[src/rtl/sync_fifo_flags.sv]
// Single-clock FIFO, any DEPTH, with count, almost/full/empty flags, sticky over/underflow and flush (FWFT via SYNC_FIFO_FWFT_EN).
// Latency: 1 cycle registered read with rd_valid strobe; 0 cycles when SYNC_FIFO_FWFT_EN is defined.
// Backpressure: writes while full and reads while empty are dropped and set the sticky overflow/underflow flags.
module sync_fifo_flags #(
    parameter int DATA_WIDTH = 32,
    parameter int DEPTH      = 16,
    parameter int AF_THRESH  = DEPTH - 4,
    parameter int AE_THRESH  = 4,
    localparam int CW        = $clog2(DEPTH + 1),
    localparam int AW        = $clog2(DEPTH)
) (
    input  logic                  clk,
    input  logic                  reset_n,
    input  logic                  clear,
    input  logic                  wr_en,
    input  logic [DATA_WIDTH-1:0] wr_data,
    input  logic                  rd_en,
    output logic [DATA_WIDTH-1:0] rd_data,
    output logic                  rd_valid,
    output logic                  full,
    output logic                  empty,
    output logic                  almost_full,
    output logic                  almost_empty,
    output logic [CW-1:0]         count,
    output logic                  overflow,
    output logic                  underflow
);

    logic [DATA_WIDTH-1:0] mem [DEPTH];
    logic [AW-1:0]         wr_ptr;
    logic [AW-1:0]         rd_ptr;
    logic                  wr_acc;
    logic                  rd_acc;

    // Flush wins over any request issued in the same cycle.
    assign wr_acc = wr_en && !full  && !clear;
    assign rd_acc = rd_en && !empty && !clear;

    // Explicit wrap so non-power-of-2 depths work.
    function automatic logic [AW-1:0] ptr_inc(input logic [AW-1:0] p);
        return (p == AW'(DEPTH - 1)) ? '0 : p + AW'(1);
    endfunction

    always_ff @(posedge clk) begin
        if (wr_acc) begin
            mem[wr_ptr] <= wr_data;
        end
    end

    always_ff @(posedge clk or negedge reset_n) begin
        if (!reset_n) begin
            wr_ptr    <= '0;
            rd_ptr    <= '0;
            count     <= '0;
            overflow  <= 1'b0;
            underflow <= 1'b0;
        end else if (clear) begin
            wr_ptr    <= '0;
            rd_ptr    <= '0;
            count     <= '0;
            overflow  <= 1'b0;
            underflow <= 1'b0;
        end else begin
            if (wr_acc) begin
                wr_ptr <= ptr_inc(wr_ptr);
            end
            if (rd_acc) begin
                rd_ptr <= ptr_inc(rd_ptr);
            end
            case ({wr_acc, rd_acc})
                2'b10:   count <= count + CW'(1);
                2'b01:   count <= count - CW'(1);
                default: count <= count;
            endcase
            if (wr_en && full) begin
                overflow <= 1'b1;
            end
            if (rd_en && empty) begin
                underflow <= 1'b1;
            end
        end
    end

    assign full         = (count == CW'(DEPTH));
    assign empty        = (count == '0);
    assign almost_full  = (count >= CW'(AF_THRESH));
    assign almost_empty = (count <= CW'(AE_THRESH));

`ifdef SYNC_FIFO_FWFT_EN
    // Head word is always on display; rd_en only acknowledges it.
    assign rd_data  = mem[rd_ptr];
    assign rd_valid = !empty;
`else
    always_ff @(posedge clk or negedge reset_n) begin
        if (!reset_n) begin
            rd_data  <= '0;
            rd_valid <= 1'b0;
        end else if (clear) begin
            rd_valid <= 1'b0;
        end else begin
            rd_valid <= rd_acc;
            if (rd_acc) begin
                rd_data <= mem[rd_ptr];
            end
        end
    end
`endif

endmodule

[config.mk]
export PLATFORM = ihp-sg13g2
export DESIGN_NAME = sync_fifo_flags
export DESIGN_NICKNAME = d
export VERILOG_FILES = /design/src/rtl/sync_fifo_flags.sv
export SDC_FILE = /design/constraint.sdc
export NUM_CORES = 1
export LEC_CHECK = 0
export ABC_CLOCK_PERIOD_IN_PS = 1480
export BUFFER_PORTS_ARGS = -buffer_cell sg13g2_buf_2
export CAP_MARGIN = 20
export CORE_MARGIN = 22
export CORE_UTILIZATION = 25
export DETAILED_ROUTE_END_ITERATION = 16
export MAX_ROUTING_LAYER = Metal4
export PLACE_DENSITY = 0.52
export SYNTH_ARGS = -nofsm -noshare
export SYNTH_HDL_FRONTEND = slang
export SYNTH_SLANG_ARGS = --single-unit
[constraint.sdc]
create_clock -name clk -period 1.48 [get_ports clk]
set_input_delay 0.296 -clock clk [delete_from_list [all_inputs] [get_ports clk]]
set_output_delay 0.296 -clock clk [all_outputs]
set_load 0.02 [all_outputs]
==> metrics.txt, run 1 <==
final number of hold-violating endpoints 0; number of diodes added for antenna fixing 0; most frequent cells in the layout dfrbpq_1, mux2_1, tiehi, buf_1, buf_16; Static Leak 8.86 µW; iteration-0 DRC count of the detailed router 541; complex-gate fraction of the synthesized area 1.83%; instance count of the mapped netlist 1,639; slew at the pin closest to its max-slew limit 0.389 ns; mux contribution to synthesized area 30.6%; pin count of the biggest net entering global routing 17; Power Density 713 nW/µm²; area inside the core boundary 193,000 µm²; wirelength, routed 93,800 µm; CP Launch Type flop; GRT Resource Usage Total 7.10%; min-delay worst type input port to flop; root buffer cell buf_16; Fmax 679 MHz; final-report max-slew violation count 0; outcome finished with violations; Metal4 wirelength from detailed routing 544 µm; initial core utilization 25.2%; via-per-instance ratio 5.92; VDD IR max 13.0 mV; synthesized flop and latch total 560; most common flop cell mapped by yosys dfrbpq_1; Yosys warnings 1; PnR worst setup slack 0.00687 ns; final critical delay including setup and external delays 1.47 ns; area grow syn2layout 21.4%; critical path's slowest cell or4_1; total clock sinks 560; Tapcells 0; required time of the critical path 1.71 ns; Max clock buf depth 3; kind of critical path flop to flop; xor/xnor cell area share of the yosys netlist 0.0596%; overall overflow remaining after global route 0; TritonCTS clock tree built; number of detailed-routing iterations run before antenna repair 4; setup repair after global routing missed its margin yes; Clock transition at path regs 0.03 ns; count of non-filler cells in the finished layout 2,473; number of library cell types mapped by synthesis 39; die height 485 µm; Max-Cap Viols 0; per-instance average area after synthesis 29.7 µm²; pre-CTS WS -0.126 ns; Layout Nets 2,502; most common library cell in the layout ignoring fill and taps dfrbpq_1; max incr delay on CP 0.23 ns; die outline area 236,000 µm²; DR WL Metal3 43,000 µm; main combinational cell family by area after synthesis multiplexers; max-fanout violation count 1; routability congestion estimate 0.581; violations in the final reports fanout limit; DR WL/cell 37.9 µm; part of the cycle the worst path needs 99.5%; antenna violations before repair 0; count of filler cells inserted in the layout 12,132; DRC 0; cell chain of the critical path or4_1 -> o21ai_1 -> buf_8 -> buf_16 -> or4_2 -> buf_2 -> buf_8 -> buf_16 -> mux2_1; crit end category flop; hpwl dp 70,200 µm; number of placed instances, taps included 2,322; buffers added on ports 80; first-pass GRT wire length 138,000 µm; worst-skew pair later-pin latency 0.35 ns; largest fanout of any net on the critical path 8; arrival time at the worst endpoint 1.70 ns; number of global-route vias before repair 16,509; number of vias in the routed layout 14,647; die extent in x 485 µm; netlist area before placement 48,700 µm²; Metal2 routed wirelength after detailed routing 50,300 µm; htree depth 4; number of nets still failing antenna checks after routing 0; Max-Slew Margin vs Limit 84.5%; row count 116; final setup skew 0.0320 ns; simple-gate share of the synthesized area 2.00%; number of endpoints failing setup at the final stage 0; uppermost layer routed Metal4; fraction of layout instances using a drive strength above 1 16.6%; TritonCTS buffer count 87; Seq/Total Area, Yosys 56.3%; I/O pins 81
## per-stage QoR
stage               util (%)  setup TNS, ns  total power (µW)  hold slack (ns)  area [µm²]
global route            30.6          -7.16             43600           0.0193       59100
floorplan                  -              0             26500            0.299       52400
global placement        27.4          -8.80             28000            0.272       53000
CTS                     29.8              0             42400            0.102       57700
finish                  30.6              0             42200            0.169       59100
detailed placement      27.4         -11.30             28000            0.280       53000
## worst max-delay path: cells and delay by family (launching register included)
family          cells  cell delay, ns
buf+inv             5            0.48
simple gates        2            0.36
compound gates      1            0.19
flops               1            0.17
mux                 1            0.16
## flip-flops by register name, summed over array words and instances (netlist names)
| register | cells |
|---|---|
| rd_valid | 1 |
| wr_ptr | 4 |
| count | 5 |
| rd_data | 32 |
| rd_ptr | 4 |
| underflow | 1 |
| mem | 512 |
| overflow | 1 |
## area by class of cell
type	instances	area [µm²]	area share, %
clock buffers	97	4400	7.44
flip-flops and latches	560	27400	46.4
tie cells	512	3720	6.29
inverters	7	47.2	0.0798
multi-input cells	868	16900	28.6
repair buffers	429	6620	11.2
## final timing paths
check / from / endpoint / slack (ns) / cells after the start
worst max register to register: count[1]$_DFFE_PN0P_ / mem[7][22]$_DFFE_PP_ / 0.007 / 9
min in group asynchronous: reset_n / rd_data[28]$_DFFE_PN0P_ / 0.28 / 1
worst max-delay path: count[1]$_DFFE_PN0P_ / mem[7][22]$_DFFE_PP_ / 0.007 / 9
worst min register to register: underflow$_DFFE_PN0P_ / underflow$_DFFE_PN0P_ / 0.28 / 2
max in group asynchronous: reset_n / rd_data[6]$_DFFE_PN0P_ / 0.84 / 3
worst min-delay path: wr_data[2] / mem[5][2]$_DFFE_PP_ / 0.17 / 2
## cell families (layout without fill, tap and decap cells)
family / after synthesis / in the layout
xor+xnor: 2 / 2
other cells: 1 / 512
mux: 679 / 679
buf+inv: 210 / 533
compound gates: 85 / 85
simple gates: 102 / 102
flops: 560 / 560
## synthesized netlist by cell type, types with 2 or more instances
cell type | n | area share [%]
dfrbpq_1 | 560 | 56
mux2_1 | 539 | 20
mux4_1 | 129 | 10
buf_8 | 98 | 4.7
a22oi_1 | 63 | 1.4
buf_1 | 40 | 0.60
nand2_1 | 35 | 0.52
buf_16 | 31 | 2.9
buf_2 | 20 | 0.37
nor2_1 | 17 | 0.25
buf_4 | 14 | 0.42
mux2_2 | 11 | 0.45
a21oi_1 | 10 | 0.19
o21ai_1 | 10 | 0.19
or4_2 | 8 | 0.27
nor4_1 | 7 | 0.16
nor2b_1 | 6 | 0.11
inv_1 | 5 | 0.056
nand3_1 | 4 | 0.075
nor3_1 | 4 | 0.075
and2_1 | 3 | 0.056
nand2b_1 | 2 | 0.037
nand2b_2 | 2 | 0.060
nand3b_1 | 2 | 0.052
nor4_2 | 2 | 0.089
or2_1 | 2 | 0.037
or3_2 | 2 | 0.060
xnor2_1 | 2 | 0.060
## where the power goes
part           internal [µW]  switching [µW]  total [µW]
clock network           9510            4740       14300
logic                   2490            2310        4810
registers              22600             528       23100
## per-layer routing
layer | vias to the layer above | global-route usage, %
Metal2 | 6774 | 12.1
Metal4 | 0 | 0.00706
Metal1 | 7775 | -
Metal5 | - | -
Metal3 | 98 | 8.75
## what timing repair did
item | CTS | global route
gates resized for setup | 15 | 87
pin swaps | 6 | 12
hold buffers | 0 | 2
endpoints found under the hold margin | 0 | 2
endpoints found under the setup margin | 231 | 301
setup buffers | 4 | 53
(Power assumes the default switching activity.)
==> run 2: changes to the inputs <==
==> config.mk (replaced) <==
export PLATFORM = ihp-sg13g2
export DESIGN_NAME = sync_fifo_flags
export DESIGN_NICKNAME = d
export VERILOG_FILES = /design/src/rtl/sync_fifo_flags.sv
export SDC_FILE = /design/constraint.sdc
export NUM_CORES = 1
export LEC_CHECK = 0
export ABC_CLOCK_PERIOD_IN_PS = 1800
export BUFFER_PORTS_ARGS = -buffer_cell sg13g2_buf_2
export CAP_MARGIN = 20
export CORE_MARGIN = 18
export CORE_UTILIZATION = 25
export DETAILED_ROUTE_END_ITERATION = 16
export MAX_ROUTING_LAYER = Metal4
export PLACE_DENSITY = 0.5
export SYNTH_ARGS = -nofsm -noshare
export SYNTH_HDL_FRONTEND = slang
export SYNTH_SLANG_ARGS = --single-unit
==> constraint.sdc (replaced) <==
create_clock -name clk -period 1.8 [get_ports clk]
set_input_delay 0.36 -clock clk [delete_from_list [all_inputs] [get_ports clk]]
set_output_delay 0.36 -clock clk [all_outputs]
set_load 0.02 [all_outputs]
==> metrics.txt, run 2 (synthesis results as in run 1) <==
Layout Nets 2,423 (was 2,502); number of global-route vias before repair 16,379 (was 16,509); die height 477 µm (was 485 µm); Power Density 614 nW/µm² (was 713 nW/µm²); CP Launch Type flop (unchanged); via-per-instance ratio 6.01 (was 5.92); hpwl dp 69,500 µm (was 70,200 µm); Metal4 wirelength from detailed routing 590 µm (was 544 µm); Fmax 650 MHz (was 679 MHz); wirelength, routed 94,100 µm (was 93,800 µm); max incr delay on CP 0.23 ns (about the same); antenna violations before repair 0 (unchanged); min-delay worst type input port to flop (unchanged); crit end category flop (unchanged); number of nets still failing antenna checks after routing 0 (unchanged); buffers added on ports 80 (unchanged); slew at the pin closest to its max-slew limit 0.338 ns (was 0.389 ns); Metal4 Resource Use GR 0.0164% (was 0.00706%); setup repair after global routing missed its margin no (was yes); Max-Slew Margin vs Limit 86.5% (was 84.5%); number of detailed-routing iterations run before antenna repair 6 (was 4); critical path's slowest cell or4_1 (unchanged); outcome finished with violations (unchanged); final-report max-slew violation count 0 (unchanged); cells on worst reg2reg path 8 (was 9); part of the cycle the worst path needs 85.5% (was 99.5%); Worst R2R Setup Slack 0.26 ns (was 0.007 ns); grt Metal2 use 12.7% (was 12.1%); I/O pins 81 (unchanged); Clock transition at path regs 0.02 ns (was 0.03 ns); worst-skew pair later-pin latency 0.34 ns (was 0.35 ns); VDD IR max 8.48 mV (was 13.0 mV); Crit Reg-Reg Startpoint count[0]$_DFFE_PN0P_ (was count[1]$_DFFE_PN0P_); largest fanout of any net on the critical path 8 (unchanged); buffers and inverters on the worst path 4 (was 5); TritonCTS clock tree built (unchanged); Most common cell on crit path buf_4; TritonCTS buffer count 87 (unchanged); number of endpoints failing setup at the final stage 0 (unchanged); Max clock buf depth 3 (unchanged); pin count of the biggest net entering global routing 17 (unchanged); overall overflow remaining after global route 0 (unchanged); WHS Path Cells 2 (unchanged); top cell family by delay on the critical path buffers and inverters (unchanged); final critical delay including setup and external delays 1.54 ns (was 1.47 ns); iteration-0 DRC count of the detailed router 453 (was 541); fraction of layout instances using a drive strength above 1 14.2% (was 16.6%); final standard cell utilization of the core 29.0% (was 30.6%); kind of critical path flop to flop (unchanged); max-fanout violation count 1 (unchanged); required time of the critical path 2.01 ns (was 1.71 ns); initial core utilization 25.2% (about the same); largest registers mem x512, rd_data x32, count x5 (unchanged); most used routing layer in global routing Metal2 (unchanged); root buffer cell buf_16 (unchanged); Tapcells 0 (unchanged); final setup skew 0.00963 ns (was 0.0320 ns); arrival time at the worst endpoint 1.75 ns (was 1.70 ns); DR WL Metal3 42,900 µm (was 43,000 µm); area grow syn2layout 15.2% (was 21.4%); DR WL/cell 39.3 µm (was 37.9 µm); cell chain of the critical path or4_1 -> o21ai_1 -> buf_8 -> buf_2 -> or4_2 -> buf_4 -> buf_4 -> mux2_1 (was or4_1 -> o21ai_1 -> buf_8 -> buf_16 -> or4_2 -> buf_2 -> buf_8 -> buf_16 -> mux2_1); final number of hold-violating endpoints 0 (unchanged); area inside the core boundary 193,000 µm² (about the same); CP Capture Point mem[3][12]$_DFFE_PP_ (was mem[7][22]$_DFFE_PP_); final setup TNS 0 ns (unchanged); total stage count of the critical path 8 (was 9); most common library cell in the layout ignoring fill and taps dfrbpq_1 (unchanged); flip-flop count of the largest register, all copies and words added 512 (unchanged); endpoint of the lowest-slack register-to-register path mem[3][12]$_DFFE_PP_ (was mem[7][22]$_DFFE_PP_); GRT Resource Usage Total 7.37% (was 7.10%); Max-Cap Viols 0 (unchanged); routability congestion estimate 0.556 (was 0.581); Static Leak 8.96 µW (was 8.86 µW); first-pass GRT wire length 137,000 µm (was 138,000 µm); htree depth 4 (unchanged); most frequent cells in the layout dfrbpq_1, mux2_1, tiehi, buf_2, buf_1 (was dfrbpq_1, mux2_1, tiehi, buf_1, buf_16); DRC 0 (unchanged); Metal2 routed wirelength after detailed routing 50,600 µm (was 50,300 µm); die extent in x 477 µm (was 485 µm); number of vias in the routed layout 14,393 (was 14,647); number of diodes added for antenna fixing 0 (unchanged); Metal3 Use GR 8.99% (was 8.75%); violations in the final reports fanout limit (unchanged); total clock sinks 560 (unchanged); row count 116 (unchanged); worst setup path start count[0]$_DFFE_PN0P_ (was count[1]$_DFFE_PN0P_); die outline area 228,000 µm² (was 236,000 µm²); Top reg by flops mem (unchanged)
==> run 2: changes by cell type in the layout (fill, tap and decap cells not counted), sizes merged <==
cell | before | now
buf | 524 | 447
dlygate4sd3 | 2 | 0
==> run 2: where the power goes <==
group	internal, µW	switching, µW	total, µW
Combinational	1920	1840	3760
Clock	7820	3850	11700
Sequential	18600	449	19000
Total	28300	6140	34500
==> run 2: worst min path at each step <==
stage | end | startpoint | slack [ns]
global placement | underflow$_DFFE_PN0P_ | underflow$_DFFE_PN0P_ | 0.28
global route | mem[1][5]$_DFFE_PP_ | wr_data[5] | 0.15
CTS | mem[1][9]$_DFFE_PP_ | wr_data[9] | 0.14
finish | mem[1][9]$_DFFE_PP_ | wr_data[9] | 0.23
floorplan | mem[10][14]$_DFFE_PP_ | mem[10][14]$_DFFE_PP_ | 0.30
detailed placement | underflow$_DFFE_PN0P_ | underflow$_DFFE_PN0P_ | 0.28
==> run 2: area by class of cell <==
| cell class | instances | area, µm² |
|---|---|---|
| inverter | 7 | 45.4 |
| clock buffer | 97 | 4400 |
| timing repair buffer | 350 | 3670 |
| fill | 12280 | 137000 |
| sequential | 560 | 27400 |
| multi-input combinational | 868 | 16800 |
| tie | 512 | 3720 |
==> run 2: what timing repair did <==
action,4_1_cts,5_1_grt
hold buffers,0,0
endpoints found under the setup margin,0,3
gates resized for setup,0,0
setup buffers,0,1
==> run 2: through the flow <==
step	area, µm²	cells	power, µW	setup WS, ns	hold slack, ns
2_1_floorplan	52400	2150	21800	0.317	0.299
3_5_place_dp	51600	2296	23000	0.0245	0.278
3_3_place_gp	51600	2296	23000	0.0401	0.277
6_report	56100	2394	34500	0.261	0.225
4_1_cts	56000	2393	34700	0.0629	0.138
5_1_grt	56100	2394	35600	0.0965	0.150
==> run 2: metal layers <==
metal | part of all wire [%] | up-vias
Metal2 | 54 | 6699
Metal5 | 0 | -
Metal1 | - | 7610
Metal4 | 0.63 | 0
Metal3 | 46 | 84
==> run 3: changes to the inputs <==
--- a/config.mk
+++ b/config.mk
@@ -12,7 +12,6 @@
 export CORE_UTILIZATION = 25
 export DETAILED_ROUTE_END_ITERATION = 16
 export MAX_ROUTING_LAYER = Metal4
-export PLACE_DENSITY = 0.5
 export SYNTH_ARGS = -nofsm -noshare
 export SYNTH_HDL_FRONTEND = slang
 export SYNTH_SLANG_ARGS = --single-unit
==> metrics.txt, run 3 (synthesis results as in run 1) <==
critical path's slowest cell buf_1 (was or4_1); setup repair after global routing missed its margin no (unchanged); die extent in x 477 µm (unchanged); wirelength, routed 84,900 µm (was 94,100 µm); iteration-0 DRC count of the detailed router 501 (was 453); die outline area 228,000 µm² (unchanged); largest fanout of any net on the critical path 8 (unchanged); Fmax 598 MHz (was 650 MHz); Most common cell on crit path buf_1 (was buf_4); sw frac 17.7% (was 17.8%); hpwl dp 63,600 µm (was 69,500 µm); final critical delay including setup and external delays 1.67 ns (was 1.54 ns); DRC 0 (unchanged); number of detailed-routing iterations run before antenna repair 4 (was 6); Tapcells 0 (unchanged); final setup TNS 0 ns (unchanged); initial core utilization 25.2% (unchanged); required time of the critical path 2.01 ns (about the same); max-fanout violation count 1 (unchanged); total stage count of the critical path 7 (was 8); routability congestion estimate 0.555 (was 0.556); count of non-filler cells in the finished layout 2,391 (was 2,394); final standard cell utilization of the core 28.9% (was 29.0%); Max-Cap Viols 0 (unchanged); number of vias in the routed layout 14,186 (was 14,393); Multi-input gate area 16,800 µm² (unchanged); die height 477 µm (unchanged); pin count of the biggest net entering global routing 17 (unchanged); most common library cell in the layout ignoring fill and taps dfrbpq_1 (unchanged); endpoint of the lowest-slack register-to-register path mem[13][1]$_DFFE_PP_ (was mem[3][12]$_DFFE_PP_); sink of the worst hold path mem[1][3]$_DFFE_PP_ (was mem[1][9]$_DFFE_PP_); row count 116 (unchanged); WHS Path Cells 2 (unchanged); Register Area 27,400 µm² (unchanged); final-report max-slew violation count 0 (unchanged); most frequent cells in the layout dfrbpq_1, mux2_1, tiehi, buf_1, buf_2 (was dfrbpq_1, mux2_1, tiehi, buf_2, buf_1); buffers added on ports 80 (unchanged); worst setup path start count[0]$_DFFE_PN0P_ (unchanged); Top reg by flops mem (unchanged); Crit Reg-Reg Startpoint count[0]$_DFFE_PN0P_ (unchanged); largest registers mem x512, rd_data x32, count x5 (unchanged); antenna violations before repair 1 (was 0); Max clock buf depth 3 (unchanged); total clock sinks 560 (unchanged); count of filler cells inserted in the layout 12,299 (was 12,280); cell chain of the critical path or4_1 -> o21ai_1 -> buf_8 -> buf_1 -> or4_2 -> buf_1 -> mux2_1 (was or4_1 -> o21ai_1 -> buf_8 -> buf_2 -> or4_2 -> buf_4 -> buf_4 -> mux2_1); part of the cycle the worst path needs 92.9% (was 85.5%); fraction of layout instances using a drive strength above 1 13.5% (was 14.2%); net switching power of the design 6100 µW (was 6140 µW); min-delay worst type input port to flop (unchanged); Layout Nets 2,419 (was 2,423); TritonCTS clock tree built (unchanged); power share of the combinational group 10.8% (was 10.9%); Worst R2R Setup Slack 0.13 ns (was 0.26 ns); kind of critical path flop to flop (unchanged); worst-skew pair later-pin latency 0.33 ns (was 0.34 ns); via-per-instance ratio 5.93 (was 6.01); Max-Slew Margin vs Limit 75.7% (was 86.5%); htree depth 4 (unchanged); GRT Resource Usage Total 6.68% (was 7.37%); number of placed instances, taps included 2,291 (was 2,296); I/O pins 81 (unchanged); flip-flop count of the largest register, all copies and words added 512 (unchanged); outcome finished with violations (unchanged); Metal4 Resource Use GR 0.00546% (was 0.0164%); crit end category flop (unchanged); first-pass GRT wire length 126,000 µm (was 137,000 µm); root buffer cell buf_16 (unchanged); slew at the pin closest to its max-slew limit 0.609 ns (was 0.338 ns); number of nets still failing antenna checks after routing 0 (unchanged); Power Density 616 nW/µm² (was 614 nW/µm²); max incr delay on CP 0.30 ns (was 0.23 ns); area grow syn2layout 14.7% (was 15.2%); Seq pwr share 55.3% (was 55.2%); grt Metal2 use 11.4% (was 12.7%); Clock transition at path regs 0.03 ns (was 0.02 ns); final number of hold-violating endpoints 0 (unchanged); top cell family by delay on the critical path buffers and inverters (unchanged); buffers and inverters on the worst path 3 (was 4); Metal3 Use GR 8.28% (was 8.99%); area inside the core boundary 193,000 µm² (unchanged); final design instance area without fill 55,900 µm² (was 56,100 µm²); most used routing layer in global routing Metal2 (unchanged); TritonCTS buffer count 87 (unchanged); arrival time at the worst endpoint 1.88 ns (was 1.75 ns); overall overflow remaining after global route 0 (unchanged); clock group share of total power 33.9% (about the same); number of endpoints failing setup at the final stage 0 (unchanged); Static Leak 8.97 µW (was 8.96 µW); DR WL/cell 35.5 µm (was 39.3 µm); Int Pwr 28,300 µW (about the same); Post-DP Area 51,400 µm² (was 51,600 µm²); hold path startpoint wr_data[3] (was wr_data[9]); violations in the final reports fanout limit (unchanged); cells on worst reg2reg path 7 (was 8); final setup skew 0.00800 ns (was 0.00963 ns); VDD IR max 30.5 mV (was 8.48 mV); CP Launch Type flop (unchanged); number of global-route vias before repair 16,123 (was 16,379)
run 3: metal layers:
metal,wire [µm],part of all wire (%),vias up
Metal2,44400,52,6504
Metal5,0,0,-
Metal3,39600,47,89
Metal4,900,1.1,0
Metal1,-,-,7593
run 3: layout make-up:
class,count,area share [%]
antenna,1,0.00974
clock buffer,97,7.88
inverter,7,0.0812
multi-input combinational,868,30.1
sequential,560,49.1
tie,512,6.65
timing repair buffer,346,6.17
run 3: how the worst max path moves through the flow:
stage,endpoint,slack (ns)
2_1_floorplan,mem[13][10]$_DFFE_PP_,0.32
3_3_place_gp,mem[9][11]$_DFFE_PP_,0.04
3_5_place_dp,mem[9][13]$_DFFE_PP_,0.03
4_1_cts,mem[9][13]$_DFFE_PP_,0.07
5_1_grt,mem[13][6]$_DFFE_PP_,0.005
6_report,mem[13][1]$_DFFE_PP_,0.13
run 3: power by group through the flow:
stage	combinational (µW)	clock (µW)	sequential, µW
floorplan	2600	0	19200
global placement	3760	0	19100
detailed placement	3780	0	19200
CTS	3800	11800	19000
global route	4100	12200	19100
finish	3710	11700	19000
run 3: worst register-to-register path: stages (launching register included):
cell and delay, ns:
dfrbpq_1 0.17, or4_1 0.24, o21ai_1 0.20, buf_8 0.14
buf_1 0.13, or4_2 0.14, buf_1 0.30, mux2_1 0.24
run 3: metrics by stage:
| step | worst slack (ns) | hold slack, ns | total power [µW] |
|---|---|---|---|
| 2_1_floorplan | 0.317 | 0.299 | 21800 |
| 3_3_place_gp | 0.0415 | 0.274 | 22900 |
| 3_5_place_dp | 0.0285 | 0.277 | 22900 |
| 4_1_cts | 0.0678 | 0.180 | 34600 |
| 5_1_grt | 0.00504 | 0.185 | 35400 |
| 6_report | 0.128 | 0.230 | 34400 |
run 3: what timing repair did:
item,CTS,global route
hold buffers,0,0
hold endpoints to repair,0,0
endpoints found under the setup margin,0,11
setup buffers,0,2
resized for setup,0,1
